==> config.mk <==
export PLATFORM = asap7
export DESIGN_NAME = tristate_bus_driver
export DESIGN_NICKNAME = d
export VERILOG_FILES = /design/src/rtl/tristate_bus_driver.sv
export SDC_FILE = /design/constraint.sdc
export NUM_CORES = 1
export LEC_CHECK = 0
export BUFFER_PORTS_ARGS = -buffer_cell BUFx2_ASAP7_75t_R
export CAP_MARGIN = 25
export CORE_MARGIN = 0.75
export CORE_UTILIZATION = 36
export CORNER = BC
export DETAILED_ROUTE_END_ITERATION = 12
export GPL_TIMING_DRIVEN = 0
export PLACE_DENSITY = 0.57
export REMOVE_ABC_BUFFERS = 1
export SLEW_MARGIN = 20
export SYNTH_ARGS = -nofsm -noshare
export SYNTH_HDL_FRONTEND = slang
export SYNTH_SLANG_ARGS = --single-unit
==> constraint.sdc <==
# times in ps, capacitances in fF
create_clock -name clk -period 260 [get_ports clk]
set_input_delay 39 -clock clk [delete_from_list [all_inputs] [get_ports clk]]
set_output_delay 39 -clock clk [all_outputs]
set_load 10 [all_outputs]
==> src/rtl/tristate_bus_driver.sv <==
// Sequencer for a bank of tri-state pad buffers on a shared half-duplex bus.
// Writes run SETUP -> DRIVE -> TURN; reads wait in SAMPLE, then capture PAD_I.
module tristate_bus_driver #(
  parameter int WIDTH      = 8,
  parameter int SETUP_CYC  = 1,
  parameter int DRIVE_CYC  = 4,
  parameter int TURN_CYC   = 2,
  parameter int SAMPLE_CYC = 3,
  parameter int CNT_W      = 8
) (
  input  logic             clk,
  input  logic             rst,
  input  logic             req_valid,
  output logic             req_ready,
  input  logic             req_write,
  input  logic [WIDTH-1:0] req_data,
  output logic             rsp_valid,
  output logic [WIDTH-1:0] rsp_data,
  output logic             busy,
  output logic [WIDTH-1:0] pad_o,
  output logic             pad_t,
  input  logic [WIDTH-1:0] pad_i
);

  typedef enum logic [2:0] {
    ST_IDLE,
    ST_SETUP,
    ST_DRIVE,
    ST_TURN,
    ST_SAMPLE
  } state_t;

  localparam logic [CNT_W-1:0] SETUP_LD  = (SETUP_CYC > 0) ? CNT_W'(SETUP_CYC - 1) : '0;
  localparam logic [CNT_W-1:0] DRIVE_LD  = CNT_W'(DRIVE_CYC - 1);
  localparam logic [CNT_W-1:0] TURN_LD   = (TURN_CYC > 0) ? CNT_W'(TURN_CYC - 1) : '0;
  localparam logic [CNT_W-1:0] SAMPLE_LD = CNT_W'(SAMPLE_CYC - 1);

  state_t           state_reg, state_next;
  logic [CNT_W-1:0] cnt_reg, cnt_next;
  logic             cnt_zero;
  logic             can_accept;
  logic             accept;
  logic             capture;

  logic             req_ready_reg;
  logic             busy_reg;
  logic             pad_t_reg;
  logic             rsp_valid_reg;
  logic [WIDTH-1:0] rsp_data_reg;
  logic [WIDTH-1:0] pad_o_reg;

  assign cnt_zero = (cnt_reg == '0);

  // The last cycle of any operation hands straight over to a waiting request,
  // giving back-to-back throughput equal to the stated occupancy.
  always_comb begin
    can_accept = 1'b0;
    case (state_reg)
      ST_IDLE:   can_accept = 1'b1;
      ST_DRIVE:  can_accept = cnt_zero && (TURN_CYC == 0);
      ST_TURN:   can_accept = cnt_zero;
      ST_SAMPLE: can_accept = cnt_zero;
      default:   can_accept = 1'b0;
    endcase
  end

  assign accept  = req_valid && can_accept;
  assign capture = (state_reg == ST_SAMPLE) && cnt_zero;

  always_comb begin
    state_next = state_reg;
    cnt_next   = cnt_zero ? cnt_reg : cnt_reg - CNT_W'(1);
    if (accept) begin
      if (!req_write) begin
        state_next = ST_SAMPLE;
        cnt_next   = SAMPLE_LD;
      end else if (SETUP_CYC > 0) begin
        state_next = ST_SETUP;
        cnt_next   = SETUP_LD;
      end else begin
        state_next = ST_DRIVE;
        cnt_next   = DRIVE_LD;
      end
    end else if (cnt_zero) begin
      case (state_reg)
        ST_SETUP: begin
          state_next = ST_DRIVE;
          cnt_next   = DRIVE_LD;
        end
        ST_DRIVE: begin
          if (TURN_CYC > 0) begin
            state_next = ST_TURN;
            cnt_next   = TURN_LD;
          end else begin
            state_next = ST_IDLE;
            cnt_next   = '0;
          end
        end
        ST_TURN, ST_SAMPLE: begin
          state_next = ST_IDLE;
          cnt_next   = '0;
        end
        default: begin
          state_next = state_reg;
          cnt_next   = cnt_reg;
        end
      endcase
    end
  end

  // Pin-facing outputs are flops fed by the next state, so they line up with it.
  always_ff @(posedge clk) begin
    if (rst) begin
      state_reg     <= ST_IDLE;
      cnt_reg       <= '0;
      req_ready_reg <= 1'b1;
      busy_reg      <= 1'b0;
      pad_t_reg     <= 1'b1;
      rsp_valid_reg <= 1'b0;
      rsp_data_reg  <= '0;
    end else begin
      state_reg     <= state_next;
      cnt_reg       <= cnt_next;
      req_ready_reg <= (state_next == ST_IDLE);
      busy_reg      <= (state_next != ST_IDLE);
      pad_t_reg     <= (state_next != ST_DRIVE);
      rsp_valid_reg <= capture;
      if (capture) begin
        rsp_data_reg <= pad_i;
      end
    end
  end

  genvar gi;
  generate
    for (gi = 0; gi < WIDTH; gi++) begin : g_pad_o
      always_ff @(posedge clk) begin
        if (rst) begin
          pad_o_reg[gi] <= 1'b0;
        end else if (accept && req_write) begin
          pad_o_reg[gi] <= req_data[gi];
        end
      end
    end
  endgenerate

  assign req_ready = req_ready_reg;
  assign busy      = busy_reg;
  assign pad_t     = pad_t_reg;
  assign pad_o     = pad_o_reg;
  assign rsp_valid = rsp_valid_reg;
  assign rsp_data  = rsp_data_reg;

endmodule

==> run_results.csv, run 1 <==
group,metric,value,unit
outcome,status,"completed",
sta,tns,0,ps
final_layout,diodes,0,
final_layout,syn_to_final_growth,23.4,%
drt,antenna_left,0,
yosys,ys.flop_type,"DFFHQNx1",
floorplan,core,53.9,µm²
sta,setup_viol_count_final,0,
pwr,p_per_area,38000,mW/mm²
critical_path,worstSetupEndpointType,"register",
drt,vias,1438,
clock_network,post-cts-setup-buffers,0,
sta,tightest_slew,94.0,ps
critical_path,crit_buf_inv,0,
sta,skew,3.31,ps
global_routing,grt_max_degree,23,
final_layout,fillers,302,
pwr,fin_total_pwr,0.928,mW
global_routing,grt_pass1_vias,1431,
critical_path,cp-start-kind,"register",
yosys,synthArstFlopShare,0,%
clock_network,clk_path_buf_depth,2,
place,place_congestion,0.500,
final_layout,final_nets,209,
place,dp.cells,236,
sta,max_slew_margin,70.6,%
yosys,seq_area_frac_synth,45.7,%
yosys,synth-seq-cells,31,
drt,wl_m4,29,µm
sta,rsz0062_at_grt,"false",
clock_network,cts_tree,"built",
yosys,synth_area_per_cell,0.132,µm²
pwr,pwr-share-clk,13.8,%
sta,holdWs,12.5,ps
pwr,ir_drop,6.81,mV
drt,drt_iter0_markers,59,
yosys,yosys_warnings,1,
final_layout,multi_input_area,8.98,µm²
clock_network,cts_resized,0,
run,maxCapViolations,0,
final_layout,seq_area,9.04,µm²
clock_network,cts.clk_slew.worst_paths,24,ps
clock_network,clock-root-buffer,"BUFx2",
sta,fmax,4420,MHz
global_routing,grt_pass1_wl,621,µm
yosys,syn-instance-count,150,
place,portBuffers,39,
floorplan,io_pins,40,
critical_path,worstPathRequired,290,ps
clock_network,h-tree-depth,2,
final_layout,final_util,45.3,%
pwr,switchingPower,0.381,mW
final_layout,drive_gt1_share,42.6,%
critical_path,cp.arrival,256,ps
yosys,ys_types,23,
global_routing,overflow,0,
global_routing,track_usage,6.26,%
pwr,power.internal,0.547,mW
final_layout,final_cells,244,
drt,dr_wl_m3,162,µm
drt,avgRoutedWirePerCell,1.48,µm
pwr,combPwrFrac,52.8,%
clock_network,insertion_delay,38,ps
drt,vias_per_cell,5.89,
sta,drv_slew,0,
drt,wl,361,µm
clock_network,cts_buffers,5,
floorplan,die_h,8.91,µm
floorplan,num_rows,27,
floorplan,die_x,8.91,µm
critical_path,crit_slowest_cell,"DFFHQNx1",
sta,finalCriticalPeriod,226,ps
critical_path,slowest_delay,51,ps
floorplan,die_area,79.4,µm²
pwr,p_leak,14.8,nW
pwr,power_frac_seq,33.4,%
critical_path,critPathMaxFanout,15,
sta,post-route-period-util,87.0,%
place,dp_hpwl,265,µm
hold_path,hold_class,"in2reg",
pwr,p_sw_share,41.1,%
drt,wl_m2,146,µm
final_layout,final_area,24.4,µm²
clock_network,clkSinkCount,31,
critical_path,critPathTopFamily,"simple AND/OR/NAND/NOR gates",
drt,drc,0,
critical_path,crit_type,"reg2reg",
place,place_ws,34.5,ps
floorplan,initial_core_util,36.7,%
yosys,syn_area,19.8,µm²
clock_network,postCtsHoldBufs,0,
sta,setup_ws,33.9,ps
place,placed_cell_area,23.6,µm²
sta,finalHoldViolCount,0,
critical_path,cp_cell_sequence,"AND4x2, AND2x4, AO32x2, NAND2x1, AND4x1",
drt,drtPass1Iterations,3,
[cell type report]
cell class | instances | share of cell area [%]
inverters | 27 | 4.84
flip-flops and latches | 31 | 37.0
repair buffers | 39 | 11.6
multi-input cells | 85 | 36.8
well taps | 54 | 6.45
clock buffers | 7 | 2.93
clock inverters | 1 | 0.299
[layer usage]
| metal | share of wire, % | global-route usage [%] |
|---|---|---|
| M5 | 6.1 | 3.41 |
| M6 | 0 | 0 |
| M7 | 0 | 0 |
| M2 | 40 | 13.5 |
| M3 | 45 | 11.3 |
| M4 | 8.0 | 2.68 |
[cells in the mapped netlist, types with 2 or more instances]
library cell   n  share of area [%]
AND2x2         3                1.3
AND3x1         8                3.5
AND4x1         4                2.1
AO21x1        20                8.8
AO221x1        2                1.5
AOI21x1        4                2.4
BUFx2          6                2.2
DFFHQNx1      31                 46
INVx1         27                6.0
NAND2x1        5                2.2
NOR2x1         4                1.8
OA211x2       17                 10
OA21x2         6                3.1
XNOR2x2        4                3.2
[cells by family after synthesis]
group	synth area share, %
simple gates	14.0
xor+xnor	4.05
flops	45.7
buf+inv	8.92
compound gates	27.3
[path summary, 6_finish.rpt]
check	start	end	slack (ps)	depth (start not counted)
worst max register to register	cnt_reg[0]	cnt_reg[1]	34	5
worst max-delay path	cnt_reg[0]	cnt_reg[1]	34	5
worst min-delay path	rst	busy	12	2
worst min register to register	cnt_reg[7]	cnt_reg[7]	46	2
[cell usage in the layout (no fill, tap or decap), drive strengths merged, types with 2 or more instances in the layout]
cell,instances
AND4,5
NAND2,5
AO21,20
AND2,4
XNOR2,4
NOR2,4
AOI21,4
OA21,6
AO221,2
BUF,46
OA211,17
DFFHQN,31
AND3,8
INV,28
[power by group through the flow]
stage / logic (mW) / registers, mW / clock network (mW)
global route: 0.515 / 0.314 / 0.135
global placement: 0.488 / 0.318 / 0
detailed placement: 0.492 / 0.319 / 0
CTS: 0.493 / 0.311 / 0.130
finish: 0.490 / 0.310 / 0.128
floorplan: 0.429 / 0.314 / 0
No activity file was read; power rests on OpenSTA's default activity.
==> run 2, diff against run 1 <==
--- a/config.mk
+++ b/config.mk
@@ -5,6 +5,7 @@
 export SDC_FILE = /design/constraint.sdc
 export NUM_CORES = 1
 export LEC_CHECK = 0
+export ABC_AREA = 1
 export BUFFER_PORTS_ARGS = -buffer_cell BUFx2_ASAP7_75t_R
 export CAP_MARGIN = 25
 export CORE_MARGIN = 0.75
@@ -12,7 +13,7 @@
 export CORNER = BC
 export DETAILED_ROUTE_END_ITERATION = 12
 export GPL_TIMING_DRIVEN = 0
-export PLACE_DENSITY = 0.57
+export PLACE_DENSITY = 0.56
 export REMOVE_ABC_BUFFERS = 1
 export SLEW_MARGIN = 20
 export SYNTH_ARGS = -nofsm -noshare
==> run 2 against run 1 <==
Combinational power increased by 25%. Hold slack got worse by 2.5 ps. Clock power increased by 30%. Global-route usage decreased by 0.98 points. Synthesized cell count increased by 16%. Sequential power increased by 2%. Worst setup slack improved by 13 ps. Register-to-register slack improved by 13 ps. Core utilization decreased by 0.33 points. Critical path type unchanged.
==> run_results.csv, run 2 <==
group,metric,value,unit
clock_network,cts_buffers,5,
clock_network,cts_tree,"built",
yosys,seq_area_frac_synth,39.5,%
critical_path,cp.arrival,241,ps
clock_network,clk_path_buf_depth,2,
hold_path,hold_depth,2,
yosys,syn_area,22.9,µm²
yosys,synth-compound-area-share,17.2,%
final_layout,diodes,0,
drt,drt_iter0_markers,29,
global_routing,grt_pass1_wl,605,µm
sta,drv_slew,0,
global_routing,grt-busiest-layer,"M2",
drt,wl,346,µm
floorplan,initial_core_util,36.8,%
final_layout,syn_to_final_growth,22.1,%
yosys,synthArstFlopShare,0,%
drt,dr_wl_m3,153,µm
yosys,synth_area_per_cell,0.131,µm²
yosys,yosysMostFrequentCell,"DFFHQNx1",
yosys,synth_comb_area_leader,"simple AND/OR/NAND/NOR gates",
critical_path,cp-start-kind,"register",
critical_path,reg2reg_to,"cnt_reg[2]",
final_layout,final_common_cell,"BUFx2",
sta,rsz0062_at_grt,"false",
sta,fmax,4700,MHz
hold_path,hold_class,"in2reg",
final_layout,drive_gt1_share,43.3,%
clock_network,cts_resized,0,
place,portBuffers,39,
pwr,pwr-share-clk,15.3,%
drt,wl_m4,23,µm
yosys,synth-seq-cells,31,
critical_path,critPathMaxFanout,9,
final_layout,final_nets,234,
yosys,synth_fa_ha_area_share,0,%
global_routing,overflow,0,
drt,drtPass1Iterations,4,
yosys,synth.area.top_cells,"DFFHQNx1 40%, OAI21x1 8.2%, NAND2x1 6.1%",
critical_path,rrSetupSlack,47,ps
global_routing,grt_util_m2,11.7,%
yosys,ys.flop_type,"DFFHQNx1",
clock_network,clock-root-buffer,"BUFx2",
drt,avgRoutedWirePerCell,1.27,µm
sta,tns,0,ps
pwr,ir_drop,7.26,mV
sta,holdWs,10.0,ps
pwr,power_frac_seq,28.8,%
clock_network,insertion_delay,37,ps
critical_path,crit_type,"reg2reg",
clock_network,cts.clk_slew.worst_paths,23,ps
run,maxCapViolations,0,
global_routing,grt_max_degree,28,
critical_path,worstPathRequired,288,ps
yosys,syn-instance-count,174,
pwr,p_per_area,39200,mW/mm²
global_routing,m3_usage,9.75,%
global_routing,track_usage,5.27,%
sta,post-route-period-util,81.9,%
pwr,combPwrFrac,56.0,%
final_layout,final_cell_mix,"44 x BUFx2, 31 x DFFHQNx1, 29 x INVx1, 16 x OAI21x1, 16 x NAND2x1",
pwr,p_sw_share,42.4,%
place,place_congestion,0.503,
sta,skew,2.82,ps
pwr,p_leak,17.1,nW
clock_network,h-tree-depth,2,
outcome,status,"completed",
sta,max_slew_margin,41.6,%
pwr,switchingPower,0.464,mW
yosys,synth_top_area_share,39.5,%
clock_network,post-cts-setup-buffers,0,
floorplan,core,62.2,µm²
sta,finalCriticalPeriod,213,ps
sta,setup_viol_count_final,0,
hold_path,holdPathEnd,"state_reg[0]",
drt,vias,1436,
yosys,synth_common_cells,"31 x DFFHQNx1, 29 x INVx1, 16 x NAND2x1, 16 x OAI21x1, 13 x NOR2x1",
critical_path,worstReg2RegStart,"cnt_reg[0]",
sta,tightest_slew,187,ps
floorplan,num_rows,29,
floorplan,die_x,9.47,µm
place,dp_hpwl,256,µm
yosys,yosys.area_share.simple,30.8,%
yosys,ys_types,27,
yosys,yosys_warnings,1,
floorplan,die_h,9.47,µm
drt,drc,0,
drt,vias_per_cell,5.26,
hold_path,hold_path_startpoint,"rst",
pwr,power.internal,0.630,mW
drt,wl_m2,154,µm
floorplan,die_area,89.7,µm²
sta,finalHoldViolCount,0,
critical_path,worstSetupEndpointType,"register",
yosys,synth_xor_xnor_area_share,4.21,%
floorplan,io_pins,40,
drt,antenna_left,0,
global_routing,grt_pass1_vias,1463,
global_routing,m4_usage,2.59,%
yosys,synth_top_area_cell,"DFFHQNx1",
critical_path,ff2ff_path_depth,7,
clock_network,clkSinkCount,31,
clock_network,postCtsHoldBufs,0,
[run 2: area by class of cell]
| class | count | area, µm² |
|---|---|---|
| multi-input cells | 107 | 12.0 |
| inverters | 30 | 1.33 |
| clock buffers | 8 | 1.06 |
| well taps | 58 | 1.69 |
| fillers | 339 | 34.2 |
| repair buffers | 39 | 2.84 |
| flip-flops and latches | 31 | 9.04 |
[run 2: worst max path at each step]
stage / startpoint / to / slack, ps
finish: cnt_reg[0] / cnt_reg[2] / 47
global route: cnt_reg[0] / busy / 36
CTS: cnt_reg[0] / busy / 46
detailed placement: rst / busy / 33
global placement: rst / busy / 33
floorplan: cnt_reg[0] / cnt_reg[2] / 61
[run 2: per-layer routing]
metal  share of wire (%)  up-vias
M6                     0        0
M3                    44       55
M5                   4.0        0
M1                     -      624
M7                     0        -
M4                   6.6       25
M2                    45      732
[run 2: through the flow]
step | setup slack (ps) | cells | total power, mW | area (µm²) | util, %
2_1_floorplan | 60.8 | 168 | 0.870 | 22.3 | -
3_3_place_gp | 33.2 | 265 | 0.940 | 26.9 | 43.2
3_5_place_dp | 33.4 | 265 | 0.939 | 26.9 | 43.2
4_1_cts | 46.3 | 273 | 1.10 | 27.9 | 44.9
5_1_grt | 36.5 | 273 | 1.14 | 27.9 | 44.9
6_report | 47.2 | 273 | 1.09 | 27.9 | 44.9
[run 2: kinds of logic (layout without fill, tap and decap cells)]
family,after synthesis,in the layout
buffers and inverters,36,77
flip-flops,31,31
AND/OR/NAND/NOR,67,67
AO/OA/AOI/OAI,34,34
XOR/XNOR,6,6
[run 2: worst max-delay path, cell delays in order (launching register included)]
cell	delay [ps]
DFFHQNx1	52
NAND2x2	17
NOR2x2	19
NAND2x2	24
OAI21x1	20
NAND2x2	26
AND2x4	20
AND3x2	20
[run 2: power by group through the flow]
stage	Sequential [mW]	Combinational (mW)	Clock, mW
CTS	0.315	0.618	0.170
finish	0.315	0.612	0.167
detailed placement	0.323	0.616	0
global placement	0.323	0.616	0
floorplan	0.319	0.551	0
global route	0.319	0.642	0.177
==> run 3, diff against run 2 <==
==> constraint.sdc (replaced) <==
# times in ps, capacitances in fF
create_clock -name clk -period 210 [get_ports clk]
set_input_delay 31.5 -clock clk [delete_from_list [all_inputs] [get_ports clk]]
set_output_delay 31.5 -clock clk [all_outputs]
set_load 10 [all_outputs]
==> run 3 against run 2 <==
Sequential power grew 24%. Critical path depth is 1 higher. First-iteration DRC count is 6.9% higher. Total power rose by 36%. Wire length up 2.9%. Non-clock buffer count increased by 16. Register-to-register slack lost 37 ps. Worst setup slack worse by 37 ps. Hold slack worse by 7.3 ps. Sequential share of layout area is 1.6 points lower. Global-route usage stayed put. Cell count up 5.9%. Highest routed layer unchanged.
==> run_results.csv, run 3 (same netlist as run 2, synthesis figures left out) <==
group,metric,value,unit
drt,vias,1508,
clock_network,cts_tree,"built",
clock_network,h-tree-depth,2,
clock_network,cts_buffers,5,
clock_network,cts.clk_slew.worst_paths,22,ps
drt,drtPass1Iterations,4,
sta,holdWs,2.70,ps
sta,max_slew_margin,41.3,%
global_routing,grt_pass1_wl,607,µm
sta,tightest_slew,188,ps
sta,post-route-period-util,95.1,%
place,place_congestion,0.503,
critical_path,rrSetupSlack,10,ps
clock_network,clkSinkCount,31,
pwr,ir_drop,9.33,mV
critical_path,crit_type,"reg2reg",
pwr,p_per_area,50600,mW/mm²
hold_path,holdPathEnd,"state_reg[0]",
critical_path,worstReg2RegStart,"cnt_reg[4]",
sta,skew,2.66,ps
sta,finalHoldViolCount,0,
critical_path,ff2ff_path_depth,8,
global_routing,grt_pass1_vias,1465,
global_routing,grt_max_degree,28,
sta,drv_slew,0,
drt,drc,0,
floorplan,initial_core_util,36.8,%
critical_path,cp-start-kind,"register",
drt,drt_iter0_markers,31,
floorplan,io_pins,40,
critical_path,reg2reg_to,"cnt_reg[2]",
floorplan,die_x,9.47,µm
sta,fmax,5010,MHz
critical_path,worstPathRequired,240,ps
final_layout,final_nets,250,
run,maxCapViolations,0,
drt,vias_per_cell,5.22,
critical_path,worstSetupEndpointType,"register",
final_layout,diodes,0,
outcome,status,"completed",
hold_path,hold_class,"in2reg",
pwr,fin_total_pwr,1.49,mW
place,dp.cells,265,
critical_path,cp.arrival,230,ps
floorplan,core,62.2,µm²
floorplan,die_area,89.7,µm²
floorplan,die_h,9.47,µm
final_layout,fillers,344,
global_routing,overflow,0,
final_layout,drive_gt1_share,47.6,%
drt,antenna_left,0,
place,dp_hpwl,256,µm
hold_path,hold_path_startpoint,"rst",
final_layout,final_common_cell,"BUFx2",
place,portBuffers,39,
sta,tns,0,ps
sta,finalCriticalPeriod,200,ps
clock_network,clk_path_buf_depth,2,
final_layout,final_cell_mix,"44 x BUFx2, 30 x DFFHQNx1, 29 x INVx1, 16 x OAI21x1, 16 x NAND2x1",
drt,wl,356,µm
pwr,p_leak,18.5,nW
sta,rsz0062_at_grt,"false",
global_routing,track_usage,5.27,%
final_layout,final_cells,289,
clock_network,insertion_delay,37,ps
critical_path,critPathMaxFanout,6,
floorplan,num_rows,29,
sta,setup_viol_count_final,0,
hold_path,hold_depth,2,
drt,avgRoutedWirePerCell,1.23,µm
final_layout,syn_to_final_growth,28.5,%
final_layout,multi_input_area,12.0,µm²
final_layout,seq_area,9.05,µm²
clock_network,clock-root-buffer,"BUFx2",
[run 3: changes by cell type in the layout (fill, tap and decap cells not counted)]
cell,before,now
BUFx3,0,15
BUFx6f,0,1
DFFHQNx1,31,30
DFFHQNx2,0,1
[run 3: cell type report]
type / count / share of cell area, %
multi-input combinational: 107 / 40.7
sequential: 31 / 30.8
timing repair buffer: 55 / 14.6
tap: 58 / 5.75
inverter: 30 / 4.51
clock buffer: 8 / 3.62
[run 3: per-stage QoR]
step,cell area [µm²],util [%],worst slack [ps]
floorplan,22.3,-,10.8
global placement,26.9,43.2,-9.30
detailed placement,26.9,43.2,-9.13
CTS,28.2,45.4,1.13
global route,29.4,47.3,1.78
finish,29.4,47.3,10.3
[run 3: worst max-delay path, stage by stage (launching register included)]
cell and delay [ps]:
DFFHQNx1 50, NAND2x1 21, NOR2x2 15, NAND2x2 16, OAI21x1 18, NAND2x2 18, BUFx6f 16, AND2x4 16
AND3x2 20
[run 3: repair_timing]
action / CTS / global route
gates resized for setup: 1 / 0
pin swaps: 2 / 5
setup endpoints to repair: 8 / 16
setup buffers: 3 / 13
cloned: 0 / 0
hold buffers: 0 / 0
[run 3: metal layers]
metal	vias up	track usage (%)	wire [µm]
M1	656	-	-
M2	773	11.9	161
M3	56	9.75	158
M4	23	2.59	23
M5	0	1.65	13
M6	0	0	0
M7	-	0	0
[run 3: worst max path at each step]
stage / slack (ps) / cells past startpoint / start / end
after floorplan: 11 / 7 / cnt_reg[0] / cnt_reg[2]
after global placement: -9 / 6 / rst / busy
after detailed placement: -9 / 6 / rst / busy
after CTS: 1 / 7 / cnt_reg[0] / cnt_reg[2]
after global routing: 2 / 8 / cnt_reg[4] / cnt_reg[2]
final: 10 / 8 / cnt_reg[4] / cnt_reg[2]
[run 3: report_power, final]
part / switching [mW] / internal, mW / leakage [nW]
registers: 0.0572 / 0.333 / 5.04
clock network: 0.0791 / 0.128 / 0.902
logic: 0.465 / 0.424 / 12.6
